[config.mk]
export PLATFORM = asap7
export DESIGN_NAME = bomb_center_controller
export DESIGN_NICKNAME = d
export VERILOG_FILES = /design/src/rtl/bomb_center_controller.sv
export SDC_FILE = /design/constraint.sdc
export NUM_CORES = 1
export LEC_CHECK = 0
export BUFFER_PORTS_ARGS = -buffer_cell BUFx3_ASAP7_75t_R
export CAP_MARGIN = 25
export CORE_UTILIZATION = 63
export CORNER = WC
export DETAILED_ROUTE_END_ITERATION = 10
export PLACE_DENSITY_LB_ADDON = 0.3
export SKIP_CTS_REPAIR_TIMING = 1
export SLEW_MARGIN = 10
export SYNTH_ARGS = -nofsm -noshare
export SYNTH_HDL_FRONTEND = slang
export SYNTH_SLANG_ARGS = --single-unit
[constraint.sdc]
# times in ps, capacitances in fF
create_clock -name clk -period 990 [get_ports clk]
set_input_delay 148.5 -clock clk [delete_from_list [all_inputs] [get_ports clk]]
set_output_delay 148.5 -clock clk [all_outputs]
set_load 2 [all_outputs]
[src/rtl/bomb_center_controller.sv]
// Top-level game sequencer for the bomb board.
// Broadcasts the round state and seed to every puzzle module, handshakes
// activation, counts strikes, tracks solved modules and runs the countdown.
// Everything the outside world sees comes straight from a register.

module bomb_center_controller #(
    parameter int N_MOD       = 4,
    parameter int MAX_STRIKES = 3,
    parameter int TICK_DIV    = 50000000,
    parameter int TIME_SEC    = 300,
    parameter int ACT_TIMEOUT = 1024,
    parameter int DET_CYCLES  = 100000000
) (
    input  logic             clk,
    input  logic             rst,
    input  logic             start,
    input  logic [31:0]      rnd_in,
    input  logic [N_MOD-1:0] mod_activated,
    input  logic [N_MOD-1:0] mod_failed,
    input  logic [N_MOD-1:0] mod_solved,
    output logic [2:0]       current_state,
    output logic [31:0]      rnd,
    output logic [2:0]       strikes,
    output logic [9:0]       time_left,
    output logic             strike_pulse,
    output logic             act_fault
);

    typedef enum logic [2:0] {
        IDLE              = 3'd0,
        ACTIVATING        = 3'd1,
        ACTIVATED         = 3'd2,
        DETONATING        = 3'd3,
        MISSION_FAILED    = 3'd4,
        MISSION_SUCCESSED = 3'd5
    } state_t;

    // Counter widths never drop to zero, even for degenerate parameter values.
    localparam int PW = (TICK_DIV > 1)    ? $clog2(TICK_DIV)    : 1;
    localparam int AW = (ACT_TIMEOUT > 1) ? $clog2(ACT_TIMEOUT) : 1;
    localparam int DW = (DET_CYCLES > 1)  ? $clog2(DET_CYCLES)  : 1;

    localparam logic [PW-1:0] PRESC_LAST   = PW'(TICK_DIV - 1);
    localparam logic [AW-1:0] ACT_LAST     = AW'(ACT_TIMEOUT - 1);
    localparam logic [DW-1:0] DET_LAST     = DW'(DET_CYCLES - 1);
    localparam logic [9:0]    TIME_INIT    = 10'(TIME_SEC);
    localparam logic [2:0]    STRIKE_MAX   = 3'(MAX_STRIKES);
    localparam logic [7:0]    STRIKE_MAX_W = 8'(MAX_STRIKES);

    state_t            state_q,   state_d;
    logic              start_q;
    logic [31:0]       rnd_q,     rnd_d;
    logic [2:0]        strikes_q, strikes_d;
    logic [9:0]        timeLeft_q, timeLeft_d;
    logic              pulse_q,   pulse_d;
    logic              fault_q,   fault_d;
    logic [PW-1:0]     presc_q,   presc_d;
    logic [AW-1:0]     actCnt_q,  actCnt_d;
    logic [DW-1:0]     detCnt_q,  detCnt_d;
    logic [N_MOD-1:0]  solved_q,  solved_d;

    logic              startRise;
    logic [7:0]        newStrikes;
    logic [7:0]        strikeSum;

    // Only the rising edge of the (already debounced) start button matters.
    assign startRise = start & ~start_q;

    // Number of strikes reported this cycle and the unsaturated running total;
    // the total is compared before clamping so over-shoot still detonates.
    always_comb begin
        newStrikes = '0;
        for (int i = 0; i < N_MOD; i++) begin
            newStrikes = newStrikes + 8'(mod_failed[i]);
        end
        strikeSum = 8'(strikes_q) + newStrikes;
    end

    // Round sequencing: next state plus the next value of every counter/latch.
    always_comb begin
        state_d    = state_q;
        rnd_d      = rnd_q;
        strikes_d  = strikes_q;
        timeLeft_d = timeLeft_q;
        pulse_d    = 1'b0;
        fault_d    = fault_q;
        presc_d    = presc_q;
        actCnt_d   = actCnt_q;
        detCnt_d   = detCnt_q;
        solved_d   = solved_q;

        case (state_q)
            IDLE: begin
                if (startRise) begin
                    rnd_d      = rnd_in;
                    strikes_d  = '0;
                    timeLeft_d = TIME_INIT;
                    solved_d   = '0;
                    actCnt_d   = '0;
                    state_d    = ACTIVATING;
                end
            end

            ACTIVATING: begin
                actCnt_d = actCnt_q + AW'(1);
                if (&mod_activated) begin
                    presc_d = '0;
                    state_d = ACTIVATED;
                end else if (actCnt_q == ACT_LAST) begin
                    fault_d = 1'b1;
                    state_d = MISSION_FAILED;
                end
            end

            ACTIVATED: begin
                solved_d = solved_q | mod_solved;

                if (newStrikes != 8'd0) begin
                    pulse_d   = 1'b1;
                    strikes_d = (strikeSum >= STRIKE_MAX_W) ? STRIKE_MAX : strikeSum[2:0];
                end

                if (presc_q == PRESC_LAST) begin
                    presc_d = '0;
                    if (timeLeft_q != 10'd0) begin
                        timeLeft_d = timeLeft_q - 10'd1;
                    end
                end else begin
                    presc_d = presc_q + PW'(1);
                end

                if (strikeSum >= STRIKE_MAX_W) begin
                    detCnt_d = '0;
                    state_d  = DETONATING;
                end else if (timeLeft_q == 10'd0) begin
                    detCnt_d = '0;
                    state_d  = DETONATING;
                end else if (&solved_q) begin
                    state_d = MISSION_SUCCESSED;
                end
            end

            DETONATING: begin
                if (detCnt_q == DET_LAST) begin
                    state_d = MISSION_FAILED;
                end else begin
                    detCnt_d = detCnt_q + DW'(1);
                end
            end

            MISSION_FAILED, MISSION_SUCCESSED: begin
                if (startRise) begin
                    fault_d = 1'b0;
                    state_d = IDLE;
                end
            end

            default: begin
                state_d = IDLE;
            end
        endcase
    end

    // State and datapath registers; reset wipes out any partial round.
    always_ff @(posedge clk or negedge rst) begin
        if (!rst) begin
            state_q    <= IDLE;
            start_q    <= 1'b0;
            rnd_q      <= '0;
            strikes_q  <= '0;
            timeLeft_q <= TIME_INIT;
            pulse_q    <= 1'b0;
            fault_q    <= 1'b0;
            presc_q    <= '0;
            actCnt_q   <= '0;
            detCnt_q   <= '0;
            solved_q   <= '0;
        end else begin
            state_q    <= state_d;
            start_q    <= start;
            rnd_q      <= rnd_d;
            strikes_q  <= strikes_d;
            timeLeft_q <= timeLeft_d;
            pulse_q    <= pulse_d;
            fault_q    <= fault_d;
            presc_q    <= presc_d;
            actCnt_q   <= actCnt_d;
            detCnt_q   <= detCnt_d;
            solved_q   <= solved_d;
        end
    end

    assign current_state = state_q;
    assign rnd           = rnd_q;
    assign strikes       = strikes_q;
    assign time_left     = timeLeft_q;
    assign strike_pulse  = pulse_q;
    assign act_fault     = fault_q;

endmodule

==> impl_metrics.sql, run 1 <==
INSERT INTO impl_metrics (metric_group, metric, value, unit) VALUES
('placed_design', 'io_buffers', '95', ''),
('final_layout', 'flow.area_growth_from_synthesis', '20.5', '%'),
('power', 'power.share.clock', '0.280', ''),
('clock_tree', 'cts-root-to-sink-buffers', '2', ''),
('final_layout', 'drive_gt1_frac', '0.248', ''),
('critical_path', 'cp_data_required_time', '1071', 'ps'),
('final_layout', 'diodes', '0', ''),
('power', 'net-switching-power', '160', 'uW'),
('die', 'die-area', '202', 'sq um'),
('power', 'ir_drop', '1330', 'uV'),
('synthesis', 'synth.ff_latch_count', '117', ''),
('synthesis', 'synthesis.area', '94.0', 'sq um'),
('placed_design', 'detailed_place_hpwl', '1320', 'um'),
('synthesis', 'post_synth_inst_count', '671', ''),
('route', 'drcViolationCount', '0', ''),
('global_routing', 'grt_pass1_vias', '6427', ''),
('synthesis', 'synth_top_flop_cell', 'DFFASRHQNx1_ASAP7_75t_R', ''),
('route', 'routed_via_density', '7.33', ''),
('die', 'die_height', '14.2', 'um'),
('power', 'power.combinational.fraction', '0.367', ''),
('synthesis', 'syn_area_cell', '0.140', 'sq um'),
('route', 'detail_route.iter0.violations', '194', ''),
('route', 'ant_nets', '0', ''),
('die', 'design.portCount', '97', ''),
('critical_path', 'critical_path.endpoint_type', 'register', ''),
('timing', 'final.setup.worst_slack', '237', 'ps'),
('route', 'detailedRoute.firstPassIterationCount', '4', ''),
('synthesis', 'yosys_warnings', '1', ''),
('timing', 'fmax', '1330', 'MHz'),
('worst_hold_path', 'hold_path.class', 'in -> async', ''),
('clock_tree', 'clk-insertion-delay-late', '124', 'ps'),
('synthesis', 'synth_cell_type_count', '38', ''),
('route', 'drt-wirelength-per-cell', '1.92', 'um'),
('final_layout', 'final_nets', '916', ''),
('synthesis', 'netlist.area_leader.share', '0.472', ''),
('timing', 'number_of_endpoints_with_negative_hold_slack_in_the_final_report', '0', ''),
('die', 'coreArea', '144', 'sq um'),
('global_routing', 'grt_util_all_layers', '0.116', ''),
('route', 'detailroute.wirelength.m4', '239', 'um'),
('critical_path', 'crit_path_max_fanout', '15', ''),
('timing', 'worst_slew_pin_slew', '224', 'ps'),
('synthesis', 'synth.area.top_cells', 'DFFASRHQNx1_ASAP7_75t_R 47%, AO21x1_ASAP7_75t_R 6.8%, OAI21x1_ASAP7_75t_R 4.6%', ''),
('die', 'start_util', '0.651', ''),
('run', 'maxCapViolCount', '0', ''),
('outcome', 'status', 'completed', ''),
('power', 'switching_share', '0.353', ''),
('route', 'drt-m2-wl', '606', 'um'),
('clock_tree', 'tritoncts.num_buffers', '17', ''),
('timing', 'finalClockSkew', '10.5', 'ps'),
('route', 'm3WireLength', '967', 'um'),
('timing', 'relSlewSlack', '0.300', ''),
('timing', 'fin_hold_ws', '22.3', 'ps'),
('clock_tree', 'tritoncts', 'done', ''),
('clock_tree', 'cts_root_buf', 'BUFx4_ASAP7_75t_R', ''),
('final_layout', 'postLayoutCellArea', '113', 'sq um'),
('power', 'internal_power', '293', 'uW'),
('clock_tree', 'h-tree-depth', '4', ''),
('synthesis', 'synth_async_sr_flop_share', '1.00', ''),
('power', 'share_seq_of_total_power', '0.353', ''),
('global_routing', 'grt_first_pass_wirelength', '3030', 'um'),
('power', 'p_leak', '1190', 'nW'),
('timing', 'finalWorstPathRequiredPeriod', '753', 'ps'),
('timing', 'final_max_slew_viol_count', '0', ''),
('timing', 'final.setup.tns', '0', 'ps'),
('timing', 'timing.final.crit_share', '0.760', ''),
('critical_path', 'timing.critical_path.arrival', '834', 'ps'),
('placed_design', 'place_ws', '127', 'ps'),
('timing', 'setup-violations-final', '0', ''),
('placed_design', 'place_area', '107', 'sq um'),
('clock_tree', 'cts_num_sinks', '117', ''),
('die', 'die_x', '14.2', 'um'),
('timing', 'setup_repair_after_global_routing_missed_its_margin', 'false', ''),
('synthesis', 'post-synth-top-area-cell', 'DFFASRHQNx1_ASAP7_75t_R', ''),
('die', 'row_count', '44', ''),
('route', 'total_wire_length', '1860', 'um'),
('synthesis', 'seq_area_frac_synth', '0.472', ''),
('route', 'routed-via-count', '7091', ''),
('critical_path', 'start_kind', 'input pin', ''),
('global_routing', 'maximum_number_of_pins_on_one_net_before_global_route_repair', '90', ''),
('critical_path', 'crit_type', 'in -> reg', ''),
('power', 'power-per-cell-area', '4010', 'nW/um^2'),
('power', 'power.total', '454', 'uW'),
('global_routing', 'grt.overflow.total', '0', ''),
('placed_design', 'place.gp.congestion', '0.579', ''),
('clock_tree', 'clock_pin_transition_on_the_worst_setup_and_hold_timing_paths', '21', 'ps');
## cells in the final DEF, fill, tap and decap left out, types with 3 or more instances in the layout
cell and instances:
OA21x2_ASAP7_75t_R 29, AND3x1_ASAP7_75t_R 43, AND4x1_ASAP7_75t_R 7, BUFx8_ASAP7_75t_R 6
TIEHIx1_ASAP7_75t_R 117, BUFx10_ASAP7_75t_R 19, AND2x2_ASAP7_75t_R 16, AO32x1_ASAP7_75t_R 9
NOR2x1_ASAP7_75t_R 17, OR4x2_ASAP7_75t_R 7, OAI21x1_ASAP7_75t_R 37, BUFx3_ASAP7_75t_R 94
DFFASRHQNx1_ASAP7_75t_R 117, OR5x1_ASAP7_75t_R 8, OR2x2_ASAP7_75t_R 11, BUFx2_ASAP7_75t_R 7
AO21x1_ASAP7_75t_R 73, AOI21x1_ASAP7_75t_R 30, OA211x2_ASAP7_75t_R 10, OR3x1_ASAP7_75t_R 42
NAND2x1_ASAP7_75t_R 28, OAI22x1_ASAP7_75t_R 4, NAND3x1_ASAP7_75t_R 4, XOR2x2_ASAP7_75t_R 3
INVx3_ASAP7_75t_R 4, INVx1_ASAP7_75t_R 91, OR4x1_ASAP7_75t_R 24
## Yosys cell counts, types with 2 or more instances
cell and n:
OR4x2_ASAP7_75t_R 7, OR5x2_ASAP7_75t_R 2, OAI21x1_ASAP7_75t_R 37, DFFASRHQNx1_ASAP7_75t_R 117
BUFx2_ASAP7_75t_R 38, NAND3x1_ASAP7_75t_R 4, AND3x1_ASAP7_75t_R 43, AO221x1_ASAP7_75t_R 2
INVx1_ASAP7_75t_R 91, NOR2x1_ASAP7_75t_R 17, AOI211x1_ASAP7_75t_R 2, OA21x2_ASAP7_75t_R 29
BUFx6f_ASAP7_75t_R 2, OA211x2_ASAP7_75t_R 10, AND2x2_ASAP7_75t_R 16, AOI21x1_ASAP7_75t_R 30
OR2x2_ASAP7_75t_R 11, FAx1_ASAP7_75t_R 2, OAI22x1_ASAP7_75t_R 4, AO21x1_ASAP7_75t_R 73
OR4x1_ASAP7_75t_R 24, AND5x1_ASAP7_75t_R 2, AO32x1_ASAP7_75t_R 9, NAND2x1_ASAP7_75t_R 28
XOR2x2_ASAP7_75t_R 3, BUFx3_ASAP7_75t_R 2, OR3x1_ASAP7_75t_R 42, AND4x1_ASAP7_75t_R 7
OR5x1_ASAP7_75t_R 8
## metal layers
layer	share of wire	track usage	vias to the layer above
M7	0	0	-
M6	0	0	0
M5	0.027	0.0282	0
M4	0.13	0.0343	65
M3	0.52	0.237	549
M2	0.33	0.268	3876
M1	-	-	2601
## through the flow
stage | util | std cells
after global routing | 0.785 | 968
final | 0.785 | 968
after global placement | 0.742 | 934
after floorplan | - | 787
after CTS | 0.780 | 966
after detailed placement | 0.742 | 934
## sequential cells by signal, indices dropped and copies added (netlist names)
name           count
rnd               32
detCnt_q          27
presc_q           26
actCnt_q          10
time_left         10
solved_q           4
current_state      3
strikes            2
act_fault          1
start_q            1
strike_pulse       1
## path summary, 6_finish.rpt
check,depth (start not counted),slack (ps),start,endpoint
worst max-delay path,12,237,mod_failed[1],detCnt_q[1]$_DFFE_PN0P_
worst min-delay path,1,22,rst,presc_q[13]$_DFFE_PN0P_
worst max register to register,7,351,detCnt_q[22]$_DFFE_PN0P_,detCnt_q[1]$_DFFE_PN0P_
worst min register to register,1,85,solved_q[0]$_DFFE_PN0P_,solved_q[0]$_DFFE_PN0P_
max in group asynchronous,4,704,rst,presc_q[4]$_DFFE_PN0P_
min in group clk,1,26,start,start_q$_DFF_PN0_
## cell families (layout without fill, tap and decap cells)
logic type,after synthesis,after routing,share of synthesized area
AOI/OAI and AO/OA,200,200,0.226
xor gates and xnor gates,4,4,0.00683
adders and majority gates,2,2,0.00434
buffers and inverters,134,227,0.0780
DFF,117,117,0.472
other,2,118,0.000931
and+or+nand+nor,212,212,0.212
## worst max-delay path, stage by stage
cell and delay, ps:
BUFx3_ASAP7_75t_R 24, FAx1_ASAP7_75t_R 126, INVx1_ASAP7_75t_R 38, NAND2x1_ASAP7_75t_R 27, FAx1_ASAP7_75t_R 105, NOR2x1_ASAP7_75t_R 43, AO31x2_ASAP7_75t_R 53, AOI21x1_ASAP7_75t_R 28
AOI21x1_ASAP7_75t_R 80, BUFx5_ASAP7_75t_R 84, AO21x1_ASAP7_75t_R 33, AO32x1_ASAP7_75t_R 38
## power groups by stage
stage	sequential (mW)	clock (mW)	combinational, mW
after floorplan	0.155	0	0.129
after global placement	0.161	0	0.162
after detailed placement	0.162	0	0.165
after CTS	0.160	0.128	0.166
after global routing	0.162	0.131	0.176
final	0.160	0.127	0.167
## cell type report
class / instances / area [sq um]
clock inverter: 5 / 0.379
clock buffer: 27 / 5.10
tie: 118 / 5.16
multi-input combinational: 418 / 42.2
fill: 643 / 31.1
timing repair buffer: 104 / 9.54
tap: 88 / 2.57
inverter: 91 / 3.98
sequential: 117 / 44.4
Power figures use the tool's default switching activity.
==> run 2: changes to the inputs <==
CORE_UTILIZATION = 59   (was 63)
clock period = 770 ps   (was 990 ps; I/O delays follow)
==> impl_metrics.sql, run 2 (synthesized netlist as in run 1, its figures left out) <==
INSERT INTO impl_metrics (metric_group, metric, value, unit) VALUES
('global_routing', 'grt_first_pass_wirelength', '3000', 'um'),
('final_layout', 'postLayoutCellArea', '113', 'sq um'),
('route', 'ant_nets', '0', ''),
('placed_design', 'place_ws', '12.1', 'ps'),
('die', 'start_util', '0.601', ''),
('global_routing', 'grt.overflow.total', '0', ''),
('die', 'design.portCount', '97', ''),
('timing', 'final_max_slew_viol_count', '0', ''),
('clock_tree', 'clk-insertion-delay-late', '122', 'ps'),
('clock_tree', 'cts_num_sinks', '117', ''),
('run', 'maxCapViolCount', '0', ''),
('clock_tree', 'cts_root_buf', 'BUFx4_ASAP7_75t_R', ''),
('die', 'row_count', '46', ''),
('critical_path', 'timing.critical_path.arrival', '726', 'ps'),
('route', 'detailedRoute.firstPassIterationCount', '4', ''),
('critical_path', 'start_kind', 'input pin', ''),
('final_layout', 'final_core_util', '0.724', ''),
('final_layout', 'largest_reg_flops', '32', ''),
('timing', 'fin_hold_ws', '15.9', 'ps'),
('placed_design', 'io_buffers', '95', ''),
('critical_path', 'critPathBufInv', '3', ''),
('critical_path', 'crit_type', 'in -> reg', ''),
('route', 'total_wire_length', '1840', 'um'),
('timing', 'finalClockSkew', '7.64', 'ps'),
('die', 'die-area', '214', 'sq um'),
('critical_path', 'cp_data_required_time', '848', 'ps'),
('clock_tree', 'cts-root-to-sink-buffers', '2', ''),
('timing', 'setup_repair_after_global_routing_missed_its_margin', 'false', ''),
('critical_path', 'crit_path_max_fanout', '25', ''),
('critical_path', 'critical_path.endpoint_type', 'register', ''),
('power', 'ir_drop', '1840', 'uV'),
('route', 'routed-via-count', '7035', ''),
('final_layout', 'flow.area_growth_from_synthesis', '20.3', '%'),
('outcome', 'status', 'completed', ''),
('placed_design', 'detailed_place_hpwl', '1310', 'um'),
('final_layout', 'final-instance-count-excl-fill', '971', ''),
('route', 'routed_via_density', '7.25', ''),
('timing', 'relSlewSlack', '0.118', ''),
('timing', 'finalWorstPathRequiredPeriod', '647', 'ps'),
('clock_tree', 'tritoncts.num_buffers', '17', ''),
('critical_path', 'worstPathCellList', 'BUFx3, FAx1, INVx1, NAND2x1, FAx1, NOR2x1, AO31x2, AOI21x1, AOI21x1, BUFx5, AO21x1, AO32x1', ''),
('die', 'die_x', '14.6', 'um'),
('route', 'drcViolationCount', '0', ''),
('worst_hold_path', 'hold_path.class', 'in -> async', ''),
('timing', 'setup-violations-final', '0', ''),
('global_routing', 'grt_util_all_layers', '0.107', ''),
('route', 'drt-wirelength-per-cell', '1.90', 'um'),
('clock_tree', 'h-tree-depth', '4', ''),
('final_layout', 'drive_gt1_frac', '0.247', ''),
('final_layout', 'final_nets', '915', ''),
('power', 'power-per-cell-area', '5220', 'nW/um^2'),
('timing', 'fmax', '1540', 'MHz'),
('timing', 'worst_slew_pin_slew', '282', 'ps'),
('placed_design', 'place_area', '107', 'sq um'),
('placed_design', 'dp_cells', '938', ''),
('global_routing', 'grt_pass1_vias', '6517', ''),
('die', 'die_height', '14.6', 'um'),
('die', 'coreArea', '156', 'sq um'),
('timing', 'number_of_endpoints_with_negative_hold_slack_in_the_final_report', '0', ''),
('power', 'p_leak', '1190', 'nW'),
('critical_path', 'crit_family', 'adder cells', ''),
('critical_path', 'cpMaxStageDelayCell', 'FAx1_ASAP7_75t_R', ''),
('global_routing', 'maximum_number_of_pins_on_one_net_before_global_route_repair', '75', ''),
('timing', 'final.setup.worst_slack', '123', 'ps'),
('timing', 'timing.final.crit_share', '0.841', ''),
('final_layout', 'diodes', '0', ''),
('critical_path', 'worst_path_largest_cell_delay', '114', 'ps'),
('clock_tree', 'tritoncts', 'done', ''),
('timing', 'final.setup.tns', '0', 'ps'),
('power', 'power.total', '591', 'uW'),
('route', 'detail_route.iter0.violations', '228', ''),
('placed_design', 'place.gp.congestion', '0.563', ''),
('clock_tree', 'clock_pin_transition_on_the_worst_setup_and_hold_timing_paths', '20', 'ps'),
('final_layout', 'mostFrequentLayoutCells', '117 x DFFASRHQNx1_ASAP7_75t_R, 117 x TIEHIx1_ASAP7_75t_R, 95 x BUFx3_ASAP7_75t_R', '');
==> run 2: cell count changes in the layout (fill, tap and decap cells not counted) <==
| cell | previous run | this run |
|---|---|---|
| BUFx2_ASAP7_75t_R | 7 | 8 |
| BUFx10_ASAP7_75t_R | 19 | 24 |
| BUFx3_ASAP7_75t_R | 94 | 95 |
| BUFx16f_ASAP7_75t_R | 2 | 0 |
| BUFx8_ASAP7_75t_R | 6 | 2 |
| INVx3_ASAP7_75t_R | 4 | 2 |
==> run 2: final timing paths <==
path,startpoint,end,slack (ps),depth (start not counted)
setup / recovery,mod_failed[1],detCnt_q[1]$_DFFE_PN0P_,123,12
hold / removal,rst,presc_q[15]$_DFFE_PN0P_,16,1
setup reg to reg,presc_q[0]$_DFFE_PN0P_,presc_q[24]$_DFFE_PN0P_,135,6
hold reg to reg,solved_q[3]$_DFFE_PN0P_,solved_q[3]$_DFFE_PN0P_,85,1
max in group asynchronous,rst,detCnt_q[18]$_DFFE_PN0P_,545,2
min in group clk,start,start_q$_DFF_PN0_,25,2
==> run 2: report_power, final <==
| part | internal [mW] | switching [mW] |
|---|---|---|
| registers | 0.170 | 0.0348 |
| logic | 0.0980 | 0.116 |
| clock network | 0.115 | 0.0555 |
==> run 2: cell type report <==
class | count | area (sq um)
timing repair buffer | 103 | 8.98
inverter | 91 | 3.98
clock inverter | 3 | 0.233
clock buffer | 29 | 5.50
sequential | 117 | 44.4
tap | 92 | 2.68
tie | 118 | 5.16
multi-input combinational | 418 | 42.2
fill | 761 | 43.2
==> run 2: worst reg2reg max path: stages, from the launching register on <==
cell and delay, ps:
DFFASRHQNx1_ASAP7_75t_R 129, OR4x2_ASAP7_75t_R 98, OR5x1_ASAP7_75t_R 115, OR4x2_ASAP7_75t_R 96, OR5x1_ASAP7_75t_R 80, XOR2x2_ASAP7_75t_R 53, OA21x2_ASAP7_75t_R 31
==> run 2: routing by layer <==
layer | routed length, um | track usage | up-vias
M2 | 625 | 0.241 | 3867
M3 | 942 | 0.218 | 512
M7 | 0 | 0 | -
M1 | - | - | 2599
M6 | 0 | 0 | 0
M5 | 46 | 0.0303 | 0
M4 | 228 | 0.0324 | 57
==> run 3: changes to the inputs <==
CORE_UTILIZATION = 53   (was 59)
clock period = 540 ps   (was 770 ps; I/O delays follow)
==> impl_metrics.sql, run 3 (synthesized netlist as in run 1, its figures left out) <==
INSERT INTO impl_metrics (metric_group, metric, value, unit) VALUES
('die', 'die_height', '15.3', 'um'),
('placed_design', 'place_area', '112', 'sq um'),
('global_routing', 'groute.layer.m3.usage', '0.214', ''),
('critical_path', 'crit_family', 'adder cells', ''),
('critical_path', 'cp_data_required_time', '620', 'ps'),
('timing', 'fin_hold_ws', '3.66', 'ps'),
('timing', 'relSlewSlack', '0.379', ''),
('run', 'maxCapViolCount', '0', ''),
('route', 'ant_nets', '0', ''),
('critical_path', 'cpMaxStageDelayCell', 'FAx1_ASAP7_75t_R', ''),
('critical_path', 'start_kind', 'input pin', ''),
('final_layout', 'final.fill_count', '872', ''),
('timing', 'worst_slew_pin_slew', '199', 'ps'),
('clock_tree', 'cts-root-to-sink-buffers', '2', ''),
('die', 'die-area', '235', 'sq um'),
('final_layout', 'largest_reg_flops', '32', ''),
('global_routing', 'maximum_number_of_pins_on_one_net_before_global_route_repair', '61', ''),
('route', 'total_wire_length', '1980', 'um'),
('final_layout', 'multi_input_comb_area', '42.3', 'sq um'),
('power', 'ir_drop', '2290', 'uV'),
('final_layout', 'postLayoutCellArea', '120', 'sq um'),
('timing', 'finalClockSkew', '10.9', 'ps'),
('final_layout', 'diodes', '0', ''),
('route', 'routed_via_density', '7.01', ''),
('die', 'design.portCount', '97', ''),
('route', 'detailedRoute.firstPassIterationCount', '4', ''),
('global_routing', 'grt_util_all_layers', '0.103', ''),
('route', 'detail_route.iter0.violations', '136', ''),
('final_layout', 'mostFrequentLayoutCells', '117 x DFFASRHQNx1_ASAP7_75t_R, 117 x TIEHIx1_ASAP7_75t_R, 95 x BUFx3_ASAP7_75t_R', ''),
('critical_path', 'crit_type', 'in -> reg', ''),
('global_routing', 'grt_first_pass_wirelength', '3160', 'um'),
('timing', 'fmax', '1840', 'MHz'),
('timing', 'final.setup.tns', '-29.1', 'ps'),
('route', 'drcViolationCount', '0', ''),
('route', 'routed-via-count', '7484', ''),
('placed_design', 'io_buffers', '95', ''),
('die', 'row_count', '49', ''),
('timing', 'setup_repair_after_global_routing_missed_its_margin', 'true', ''),
('clock_tree', 'h-tree-depth', '4', ''),
('clock_tree', 'clock_pin_transition_on_the_worst_setup_and_hold_timing_paths', '22', 'ps'),
('clock_tree', 'tritoncts.num_buffers', '17', ''),
('placed_design', 'place.gp.congestion', '0.549', ''),
('die', 'start_util', '0.535', ''),
('die', 'die_x', '15.3', 'um'),
('power', 'power-per-cell-area', '7040', 'nW/um^2'),
('global_routing', 'grt_pass1_vias', '6814', ''),
('worst_hold_path', 'hold_path.class', 'in -> async', ''),
('placed_design', 'detailed_place_hpwl', '1430', 'um'),
('outcome', 'status', 'finished with violations', ''),
('critical_path', 'timing.critical_path.arrival', '625', 'ps'),
('critical_path', 'crit_path_max_fanout', '11', ''),
('global_routing', 'grt.overflow.total', '0', ''),
('final_layout', 'flow.area_growth_from_synthesis', '27.5', '%'),
('critical_path', 'critPathBufInv', '3', ''),
('placed_design', 'place_ws', '-127', 'ps'),
('power', 'p_leak', '1310', 'nW'),
('timing', 'finalWorstPathRequiredPeriod', '545', 'ps'),
('outcome', 'violations', 'negative setup slack', ''),
('timing', 'final_max_slew_viol_count', '0', ''),
('clock_tree', 'cts_root_buf', 'BUFx4_ASAP7_75t_R', ''),
('power', 'power.total', '844', 'uW'),
('global_routing', 'grt.busiest_layer', 'M2', ''),
('timing', 'timing.final.crit_share', '1.01', ''),
('clock_tree', 'clk-insertion-delay-late', '125', 'ps'),
('timing', 'setup-violations-final', '10', ''),
('critical_path', 'worstPathCellList', 'BUFx12f, FAx1, INVx1, NAND2x1, FAx1, NOR2x1, AO31x2, AOI21x1, AOI21x1, BUFx6f, AO21x1, OA21x2', ''),
('clock_tree', 'cts_num_sinks', '117', ''),
('global_routing', 'groute.layer.m2.usage', '0.230', ''),
('timing', 'final.setup.worst_slack', '-4.51', 'ps'),
('timing', 'number_of_endpoints_with_negative_hold_slack_in_the_final_report', '0', ''),
('clock_tree', 'tritoncts', 'done', ''),
('route', 'drt-wirelength-per-cell', '1.86', 'um'),
('critical_path', 'worst_path_largest_cell_delay', '104', 'ps'),
('final_layout', 'sequential_cell_area', '44.4', 'sq um'),
('final_layout', 'drive_gt1_frac', '0.318', ''),
('die', 'coreArea', '176', 'sq um'),
('critical_path', 'critical_path.endpoint_type', 'register', ''),
('final_layout', 'final_nets', '1005', ''),
('global_routing', 'grt.m4_usage', '0.0346', '');
run 3: changes by cell type in the layout (fill, tap and decap cells not counted), sizes merged:
cell and change:
BUF +83, INV +7
run 3: worst paths after layout:
| kind | endpoint | start | slack [ps] | depth (start not counted) |
|---|---|---|---|---|
| worst min-delay path | rnd[18]$_DFFE_PN0P_ | rst | 4 | 2 |
| min in group clk | rnd[21]$_DFFE_PN0P_ | rnd_in[21] | 4 | 3 |
| worst max-delay path | detCnt_q[12]$_DFFE_PN0P_ | mod_failed[3] | -5 | 12 |
| worst max register to register | detCnt_q[12]$_DFFE_PN0P_ | detCnt_q[22]$_DFFE_PN0P_ | 12 | 7 |
| worst min register to register | solved_q[0]$_DFFE_PN0P_ | solved_q[0]$_DFFE_PN0P_ | 85 | 1 |
| max in group asynchronous | detCnt_q[12]$_DFFE_PN0P_ | rst | 374 | 3 |
run 3: layer usage:
| layer | routed length, um | share of wire |
|---|---|---|
| M5 | 44 | 0.022 |
| M2 | 667 | 0.34 |
| M6 | 0 | 0 |
| M7 | 0 | 0 |
| M3 | 1030 | 0.52 |
| M4 | 238 | 0.12 |
run 3: layout make-up:
type | count | share of cell area
Multi-Input combinational cell | 418 | 0.353
Tap cell | 98 | 0.0238
Clock buffer | 22 | 0.0353
Inverter | 91 | 0.0332
Timing Repair Buffer | 193 | 0.135
Sequential cell | 117 | 0.370
Tie cell | 118 | 0.0431
Clock inverter | 10 | 0.00693
run 3: report_power, final:
group	switching, mW	internal [mW]	leakage (nW)
logic	0.186	0.160	966
registers	0.0375	0.243	243
clock network	0.0845	0.133	99.6
run 3: stage by stage:
stage	utilization	instances
6_report	0.682	1067
4_1_cts	0.664	1030
3_5_place_dp	0.635	998
3_3_place_gp	0.635	998
5_1_grt	0.682	1067
2_1_floorplan	-	787
